==> config.mk <==
export PLATFORM = ihp-sg13g2
export DESIGN_NAME = ifft8_core
export DESIGN_NICKNAME = d
export VERILOG_FILES = /design/src/rtl/ifft8_core.sv
export SDC_FILE = /design/constraint.sdc
export NUM_CORES = 2
export LEC_CHECK = 0
export ABC_AREA = 1
export BUFFER_PORTS_ARGS = -buffer_cell sg13g2_buf_2
export CAP_MARGIN = 30
export CORE_ASPECT_RATIO = 0.75
export CORE_MARGIN = 22
export CORE_UTILIZATION = 55
export CTS_CLUSTER_SIZE = 8
export DETAILED_ROUTE_END_ITERATION = 8
export GPL_TIMING_DRIVEN = 0
export MAX_ROUTING_LAYER = Metal4
export PLACE_DENSITY = 0.85
export SKIP_LAST_GASP = 1
export SYNTH_ARGS = -nofsm -noshare
export SYNTH_HDL_FRONTEND = slang
export SYNTH_SLANG_ARGS = --single-unit
==> constraint.sdc <==
create_clock -name clk -period 5.5 [get_ports clk]
set_clock_uncertainty 0.1 [all_clocks]
set_input_delay 0.275 -clock clk [delete_from_list [all_inputs] [get_ports clk]]
set_output_delay 0.275 -clock clk [all_outputs]
set_load 0.01 [all_outputs]
==> src/rtl/ifft8_core.sv <==
// ifft8_core: iterative 8-point radix-2 DIT inverse FFT, one complex butterfly per clock.
// Define IFFT8_STAGE_SCALE_EN for per-stage >>>1 (normalised IDFT); undefined gives 8x IDFT.
//
// state | meaning
// IDLE  | waiting for start_i; bins loaded bit-reversed on accept
// RUN   | 12 butterflies, 3 stages x 4
// DONE  | x_*_o freshly updated, valid_o pulse, start_i ignored
module ifft8_core #(
    parameter int DATA_W  = 16,
    parameter int TW_FRAC = 14
) (
    input  logic                clk,
    input  logic                rst,
    input  logic                start_i,
    input  logic [8*DATA_W-1:0] X_R_i,
    input  logic [8*DATA_W-1:0] X_I_i,
    output logic [8*DATA_W-1:0] x_R_o,
    output logic [8*DATA_W-1:0] x_I_o,
    output logic                valid_o,
    output logic                busy_o
);
    localparam int TW_W = TW_FRAC + 2;
    localparam int PW   = DATA_W + TW_W + 1;
    localparam int SW   = DATA_W + 2;
    localparam logic signed [TW_W-1:0] W_ONE  = TW_W'(16384);
    localparam logic signed [TW_W-1:0] W_DIAG = TW_W'(11585);

    typedef enum logic [1:0] {IDLE = 2'd0, RUN = 2'd1, DONE = 2'd2} state_t;

    state_t state_q, state_d;
    logic [1:0] stage_q, stage_d, bfly_q, bfly_d;
    logic signed [DATA_W-1:0] slot_r_q [8];
    logic signed [DATA_W-1:0] slot_i_q [8];
    logic signed [DATA_W-1:0] slot_r_d [8];
    logic signed [DATA_W-1:0] slot_i_d [8];
    logic signed [DATA_W-1:0] x_r_q [8];
    logic signed [DATA_W-1:0] x_i_q [8];
    logic signed [DATA_W-1:0] x_r_d [8];
    logic signed [DATA_W-1:0] x_i_d [8];

    logic [2:0] top_idx, bot_idx;
    logic [1:0] tw_k;
    logic       last_bfly;
    logic signed [TW_W-1:0]   w_r, w_i;
    logic signed [DATA_W-1:0] a_r, a_i, b_r, b_i;
    logic signed [PW-1:0]     prod_r, prod_i;
    logic signed [SW-1:0]     t_r, t_i, sum_r, sum_i, dif_r, dif_i;
    logic signed [DATA_W-1:0] top_r, top_i, bot_r, bot_i;

    function automatic logic [2:0] bitrev3(input logic [2:0] v);
        return {v[0], v[1], v[2]};
    endfunction

    function automatic logic signed [DATA_W-1:0] sat(input logic signed [SW-1:0] v);
        logic signed [DATA_W-1:0] r;
        if (v[SW-1:DATA_W-1] == {(SW-DATA_W+1){v[SW-1]}}) r = v[DATA_W-1:0];
        else if (v[SW-1])                                r = {1'b1, {(DATA_W-1){1'b0}}};
        else                                             r = {1'b0, {(DATA_W-1){1'b1}}};
        return r;
    endfunction

    assign last_bfly = (stage_q == 2'd2) && (bfly_q == 2'd3);

    // Slot pair and twiddle index for butterfly bfly_q of stage stage_q
    always_comb begin
        top_idx = 3'd0;
        bot_idx = 3'd0;
        tw_k    = 2'd0;
        case (stage_q)
            2'd0: begin
                top_idx = {bfly_q, 1'b0};
                bot_idx = {bfly_q, 1'b1};
                tw_k    = 2'd0;
            end
            2'd1: begin
                top_idx = {bfly_q[1], 1'b0, bfly_q[0]};
                bot_idx = {bfly_q[1], 1'b1, bfly_q[0]};
                tw_k    = {bfly_q[0], 1'b0};
            end
            default: begin
                top_idx = {1'b0, bfly_q};
                bot_idx = {1'b1, bfly_q};
                tw_k    = bfly_q;
            end
        endcase
    end

    always_comb begin
        w_r = W_ONE;
        w_i = '0;
        case (tw_k)
            2'd0: begin w_r = W_ONE;   w_i = '0;     end
            2'd1: begin w_r = W_DIAG;  w_i = W_DIAG; end
            2'd2: begin w_r = '0;      w_i = W_ONE;  end
            default: begin w_r = -W_DIAG; w_i = W_DIAG; end
        endcase
    end

    always_comb begin
        a_r    = slot_r_q[top_idx];
        a_i    = slot_i_q[top_idx];
        b_r    = slot_r_q[bot_idx];
        b_i    = slot_i_q[bot_idx];
        prod_r = PW'(b_r) * PW'(w_r) - PW'(b_i) * PW'(w_i);
        prod_i = PW'(b_r) * PW'(w_i) + PW'(b_i) * PW'(w_r);
        t_r    = SW'(prod_r >>> TW_FRAC);
        t_i    = SW'(prod_i >>> TW_FRAC);
        sum_r  = SW'(a_r) + t_r;
        sum_i  = SW'(a_i) + t_i;
        dif_r  = SW'(a_r) - t_r;
        dif_i  = SW'(a_i) - t_i;
`ifdef IFFT8_STAGE_SCALE_EN
        top_r  = sat(sum_r >>> 1);
        top_i  = sat(sum_i >>> 1);
        bot_r  = sat(dif_r >>> 1);
        bot_i  = sat(dif_i >>> 1);
`else
        top_r  = sat(sum_r);
        top_i  = sat(sum_i);
        bot_r  = sat(dif_r);
        bot_i  = sat(dif_i);
`endif
    end

    // Outputs take the post-butterfly slots so they are already valid in DONE
    always_comb begin
        slot_r_d = slot_r_q;
        slot_i_d = slot_i_q;
        stage_d  = stage_q;
        bfly_d   = bfly_q;
        if (state_q == IDLE && start_i) begin
            for (int k = 0; k < 8; k++) begin
                slot_r_d[bitrev3(3'(k))] = X_R_i[k*DATA_W +: DATA_W];
                slot_i_d[bitrev3(3'(k))] = X_I_i[k*DATA_W +: DATA_W];
            end
            stage_d = 2'd0;
            bfly_d  = 2'd0;
        end else if (state_q == RUN) begin
            slot_r_d[top_idx] = top_r;
            slot_i_d[top_idx] = top_i;
            slot_r_d[bot_idx] = bot_r;
            slot_i_d[bot_idx] = bot_i;
            if (last_bfly) begin
                stage_d = 2'd0;
                bfly_d  = 2'd0;
            end else begin
                bfly_d = bfly_q + 2'd1;
                if (bfly_q == 2'd3) stage_d = stage_q + 2'd1;
            end
        end
        x_r_d = x_r_q;
        x_i_d = x_i_q;
        if (state_q == RUN && last_bfly) begin
            x_r_d = slot_r_d;
            x_i_d = slot_i_d;
        end
    end

    always_ff @(posedge clk) begin
        if (rst) begin
            stage_q <= 2'd0;
            bfly_q  <= 2'd0;
            for (int n = 0; n < 8; n++) begin
                slot_r_q[n] <= '0;
                slot_i_q[n] <= '0;
                x_r_q[n]    <= '0;
                x_i_q[n]    <= '0;
            end
        end else begin
            stage_q  <= stage_d;
            bfly_q   <= bfly_d;
            slot_r_q <= slot_r_d;
            slot_i_q <= slot_i_d;
            x_r_q    <= x_r_d;
            x_i_q    <= x_i_d;
        end
    end

    always_ff @(posedge clk) begin
        if (rst) state_q <= IDLE;
        else     state_q <= state_d;
    end

    always_comb begin
        state_d = state_q;
        case (state_q)
            IDLE:    if (start_i) state_d = RUN;
            RUN:     if (last_bfly) state_d = DONE;
            DONE:    state_d = IDLE;
            default: state_d = IDLE;
        endcase
    end

    always_comb begin
        busy_o  = (state_q == RUN);
        valid_o = (state_q == DONE);
    end

    always_comb begin
        x_R_o = '0;
        x_I_o = '0;
        for (int n = 0; n < 8; n++) begin
            x_R_o[n*DATA_W +: DATA_W] = x_r_q[n];
            x_I_o[n*DATA_W +: DATA_W] = x_i_q[n];
        end
    end
endmodule

# Word-level counts from Yosys, hierarchy flattened
# Cells that the tools add are included.
[classes]
addsub = 8
mul = 4
n_lt_le_gt_ge = 4
n_eq_ne = 13
n_mux = 43
n_bitwise = 2
reduce_logical = 12
[op_table]
columns = ["operator", "n"]
rows = [
  ["bitwise mux 128 bit", 4],
  ["two-way mux 128 bit", 4],
  ["two-way mux 16 bit", 18],
  ["binary-select mux 16 bit (select 3 bit)", 4],
  ["multiplier 16 x 16 -> 32 bit", 4],
  ["demux 16 bit (select 3 bit)", 2],
  ["one-hot mux 16 bit (3 select lines)", 1],
  ["adder 16 x 18 -> 18 bit", 2],
  ["subtractor 16 x 18 -> 18 bit", 2],
  ["adder 32 bit", 1],
  ["subtractor 32 bit", 1],
  ["one-hot mux 15 bit (2 select lines)", 1],
  ["one-hot mux 3 bit (2 select lines)", 2],
  ["two-way mux 2 bit", 5],
  ["equality test 2 bit", 4],
  ["equality test 2 bit (second input constant)", 4],
  ["greater-or-equal comparator 4 bit (second input constant)", 2],
  ["less-than comparator 4 x 1 -> 1 bit (second input constant)", 2],
  ["inverter 3 -> 4 bit", 2],
  ["one-hot mux 2 bit (2 select lines)", 2],
  ["equality test 2 x 1 -> 1 bit (second input constant)", 3],
  ["logical NOT 2 bit", 3],
  ["logical AND 1 bit", 5],
  ["adder 2 x 1 -> 2 bit (second input constant)", 2],
  ["5 further kinds", 6],
]
[word_totals]
register_bits = 518
inputBits = 259
elab_cells = 121

# Depth between registers and ports, before layout
[depth]
depth_word = 15
ltp_mapped = 95
mapped_depth_nobuf = 84

# Worst setup path before layout
# OpenSTA, ideal clock, no wires.
[synth_path]
kind = "register -> register"
from = "reg bfly_q[1]"
to = "reg x_r_q, in the netlist x_R_o[81]"
setup_ns = 0.121
t_arrival_ns = 5.816
t_required_ns = 5.279
path_slack_ns = -0.537
path_stages_with_launch = 84
path_buffers = 16
period_less_slack_ns = 6.037
cell_sequence = "dfrbpq_1 -> buf_16 -> inv_8 -> buf_16 -> nand3_1 -> buf_8 -> nand2_2 -> buf_16 -> inv_16 -> buf_16 -> nor2_1 -> nor2_2 -> nand2_2 -> buf_16 -> nand2_1 -> buf_8 -> nor2_2 -> a21oi_2 -> (+48 left out) -> nand2_2 -> nand2_2 -> nand2b_2 -> nand2_2 -> buf_8 -> nand2_2 -> nor2b_2 -> buf_8 -> buf_16 -> nand2b_2 -> nand2_2 -> nand2_2 -> nand2_2 -> nand3_1 -> nand2_2 -> nand2_2 -> nor2_2 -> nor2_2"
[synth_via]
elab_chain_cells = 14
elab_cells_between_ends = 47
[synth_lines]
columns = ["item", "line", "text"]
rows = [
  ["start: declaration", "31", "logic [1:0] stage_q, stage_d, bfly_q, bfly_d;"],
  ["start signal: assignment", "171", "bfly_q <= bfly_d;"],
  ["one-hot mux 3 bit (2 select lines)", "69", "case (stage_q)"],
  ["inverter 3 -> 4 bit (not written as such)", "102, 103, 141", ""],
  ["binary-select mux 16 bit (select 3 bit), on equally long branches", "102, 103", ""],
  ["two-way mux 16 bit, on equally long branches (2 in series)", "102, 103", ""],
  ["multiplier 16 x 16 -> 32 bit", "104", "prod_r = PW'(b_r) * PW'(w_r) - PW'(b_i) * PW'(w_i);"],
  ["subtractor 32 bit", "104", ""],
  ["adder 16 x 18 -> 18 bit", "108", "sum_r = SW'(a_r) + t_r;"],
  ["equality test 2 bit or two-way mux 16 bit (tied branches)", "56, 57", ""],
  ["two-way mux 16 bit", "56", "if (v[SW-1:DATA_W-1] == {(SW-DATA_W+1){v[SW-1]}}) r = v[DATA_W-1:0];"],
  ["bitwise mux 128 bit", "139", "slot_r_d[top_idx] = top_r;"],
  ["bitwise mux 128 bit", "141", "slot_r_d[bot_idx] = bot_r;"],
  ["two-way mux 128 bit", "138", "end else if (state_q == RUN) begin"],
  ["two-way mux 128 bit", "131", "if (state_q == IDLE && start_i) begin"],
  ["end signal: assignment", "174", "x_r_q <= x_r_d;"],
  ["end: declaration", "36", "logic signed [DATA_W-1:0] x_r_q [8];"],
]
# Several ways; a longest one is shown, not always the timed one. The select of a mux whose other input is x is not followed.
# A chain may end at the register's enable or synchronous reset.

# Worst setup path after layout
[layout_path]
from = "reg bfly_q[1]"
to = "reg x_r_q, in the netlist x_R_o[97]"
# Same word-level chain as after synthesis.

==> summary.txt <==
Place
  • Post-placement cell area: 134000 um2
  • Final estimated routing congestion in global placement: 0.903
  • Number of placed cells counting well taps: 11700
  • Worst slack at placement: -4770 ps
  • IO Port Bufs: 515
  • Half-perimeter wire length after detailed placement: 378000 um

Route
  • Routed wire length: 527000 um
  • DRC marker count from the first detailed-route iteration: 18800
  • Post-detailed-route count of antenna-violating nets: 0
  • Count of vias placed by the detailed router: 93000
  • Number of design rule violations left after detail routing: 3749
  • Vias per inst: 7.11
  • Routed wire length per instance: 40.2 um
  • Metal3 wire length: 243000 um
  • Wire length on Metal2: 184000 um
  • DRT Pass-1 Iters: 9
  • Wire length on Metal4: 99900 um

Synthesis
  • Sequential cell area fraction in the yosys report: 0.208
  • Average footprint of a synthesized cell: 11.9 um2
  • Yosys warnings: 1
  • Syn Inst Count: 10300
  • Unique masters post-synth: 41
  • Number of register bits inferred by synthesis: 518
  • Cell Area, Synth: 122000 um2

Finish
  • Final design instance area without fill: 153000 um2
  • Finished Core Util: 0.698
  • Seq. cell area: 25400 um2
  • Net count reported at finish: 13300
  • Layout overhead on the synthesized area: 25.7%
  • Fraction of layout cells with a size suffix above 1: 0.221
  • Multi-input gate area: 79500 um2
  • Fin cells: 13100
  • Fillers: 10000

STA
  • Count of final hold-check violations: 0
  • Unrepaired setup endpoints after global routing: yes
  • Max-fanout violation count: 3
  • Final period util: 1.66
  • Fmax: 0.109 GHz
  • Count of final setup violators: 512
  • Pin slew with the least headroom to its limit: 855 ps
  • Count of pins over their slew limit: 0
  • Clock period minus worst slack: 9160 ps
  • Slew HR: 0.659
  • Worst path setup slack after routing: -3660 ps
  • Setup TNS after final layout: -1515880 ps

Run
  • Max-cap violation count: 0

Worst setup path
  • Critical-path maximum fanout: 8
  • Critical path required time: 5760 ps
  • Slowest cell delay on critical path: 260 ps
  • Kind of critical path: flop to flop
  • Flop2flop setup slack: -3660 ps
  • Startpoint kind of the worst setup timing path: flop
  • Critical path capture point type: flop
  • CP max-delay cell: sg13g2_a221oi_1
  • Most repeated library cell on the critical path: sg13g2_nand2_2
  • Arrival time of data at the critical path endpoint: 9420 ps

Floorplan
  • Full die area: 266000 um2
  • Ports: 517
  • Die outline height: 452 um
  • CORE AREA: 220000 um2
  • Tap cell instance count: 0
  • Initial core utilization: 0.555
  • Die Width: 588 um
  • Num rows: 107

Global route
  • Combined global-route utilization of all metal layers: 0.325
  • Initial antenna violation count: 3
  • Global-route wire length before repair: 697000 um
  • Overflow left after global routing: 0
  • Pin count of the biggest net entering global routing: 17
  • Via count of the first global-routing pass: 80200

Hold path
  • Path category of the worst min-delay check: input port to flop

CTS
  • Number of levels in the clock H-tree: 4
  • Clk pin slew, worst setup/hold paths: 40 ps
  • Buffer depth of the longest clock path: 3
  • Clock tree from TritonCTS: built
  • Clock root buffer: sg13g2_buf_16
  • Later-pin clock latency in the skew report: 520 ps
  • TritonCTS sink count: 518
  • CTS Buf Count: 82

Pwr
  • Total power divided by cell area: 303 nW/um2
  • Leakage: 5490 nW
  • Worst ir drop on vdd: 42400 uV

Run status
  • Run status: finished, violations left
  • Violated checks: DRC, fanout limit, setup timing
==> flip-flops by register name, summed over array words and instances, names as in the netlist <==
name      count
slot_i_q    128
slot_r_q    128
x_I_o       128
x_R_o       128
bfly_q        2
stage_q       2
state_q       2
==> power by group <==
group | switching, mW | internal, mW | total, mW
Clock | 1.42 | 2.57 | 3.99
Combinational | 22.1 | 14.8 | 36.9
Sequential | 0.220 | 5.40 | 5.63
Total | 23.7 | 22.7 | 46.5
==> layer usage <==
layer	vias to the layer above	part of all wire	GRT usage
Metal1	38000	-	-
Metal2	41500	0.35	0.492
Metal3	13600	0.46	0.407
Metal4	0	0.19	0.0535
Metal5	-	0	-
==> cells by family (layout without fill, tap and decap cells) <==
family	after synthesis	count (layout)	synth area share
XOR/XNOR	1066	1066	0.127
other	1	527	0.0000595
AO/OA/AOI/OAI	2081	2081	0.165
multiplexers	2	2	0.000298
AND/OR/NAND/NOR	4907	4907	0.344
flip-flops	518	518	0.208
buffers and inverters	1707	3986	0.156
==> final timing paths <==
kind | start | endpoint | cells past startpoint
min | X_I_i[1] | x_I_o[1] | 3
min reg2reg | x_I_o[23] | x_I_o[23] | 2
max | bfly_q[1] | x_R_o[97] | 85
max reg2reg | bfly_q[1] | x_R_o[97] | 85
==> cells in the final DEF, fill, tap and decap left out, types with 25 or more instances in the layout <==
cell,instances
sg13g2_a21o_1,143
sg13g2_a21oi_1,1058
sg13g2_a21oi_2,180
sg13g2_a221oi_1,42
sg13g2_a22oi_1,97
sg13g2_and2_1,177
sg13g2_buf_1,1541
sg13g2_buf_16,245
sg13g2_buf_2,680
sg13g2_buf_4,146
sg13g2_buf_8,180
sg13g2_dfrbpq_1,514
sg13g2_dlygate4sd2_1,25
sg13g2_dlygate4sd3_1,219
sg13g2_inv_1,766
sg13g2_inv_2,126
sg13g2_inv_4,38
sg13g2_nand2_1,1551
sg13g2_nand2_2,839
sg13g2_nand2b_1,181
sg13g2_nand2b_2,25
sg13g2_nand3_1,497
sg13g2_nor2_1,878
sg13g2_nor2_2,236
sg13g2_nor2b_1,227
sg13g2_nor2b_2,109
sg13g2_nor3_1,72
sg13g2_nor3_2,55
sg13g2_o21ai_1,560
sg13g2_tiehi,518
sg13g2_xnor2_1,632
sg13g2_xor2_1,434
==> stage by stage <==
stage / hold slack, ps / power (mW)
global placement: 223 / 28.8
finish: 49.8 / 46.5
detailed placement: 221 / 29.5
global route: 2.92 / 46.1
floorplan: 234 / 22.1
CTS: 0.372 / 39.9
==> cell type report <==
cell class,count,share of cell area
tie cells,518,0.0245
plain buffers,737,0.0866
repair buffers,2202,0.138
flip-flops and latches,518,0.166
clock inverters,1,0.0000473
clock buffers,97,0.0287
multi-input cells,8056,0.518
diodes,9,0.000319
inverters,949,0.0385
==> synth_stat cells (all sizes together) <==
cell | count | share of area
inv | 949 | 0.047
dlygate4sd2 | 25 | 0.0030
or2 | 13 | 0.0010
mux2 | 2 | 0.00030
o21ai | 560 | 0.042
a221oi | 42 | 0.0050
nand4 | 14 | 0.0012
buf | 733 | 0.11
dfrbpq | 518 | 0.21
nor2 | 1114 | 0.071
xnor2 | 632 | 0.075
and3 | 1 | 0.00010
nand2b | 206 | 0.016
nor4 | 8 | 0.00071
nand2 | 2390 | 0.16
nor2b | 336 | 0.028
a22oi | 97 | 0.0086
nor3 | 127 | 0.012
nand3 | 497 | 0.037
a21o | 144 | 0.015
nand3b | 23 | 0.0024
xor2 | 434 | 0.052
and2 | 178 | 0.013
a21oi | 1238 | 0.094
tiehi | 1 | 0.000060
==> repair_timing <==
item	CTS	global route
resized for setup	525	100
setup buffers	941	181
hold buffers	173	46
hold endpoints to repair	265	55
pin swaps	390	171
setup endpoints to repair	512	512
==> worst max-delay path: cells and delay by family, from the launching register on <==
family,cells,cell delay [ps]
DFF,1,220
AOI/OAI and AO/OA,5,750
and+or+nand+nor,47,4360
xor gates and xnor gates,5,890
buffers and inverters,28,2540
Note: power is estimated with default switching activity, not from simulation.
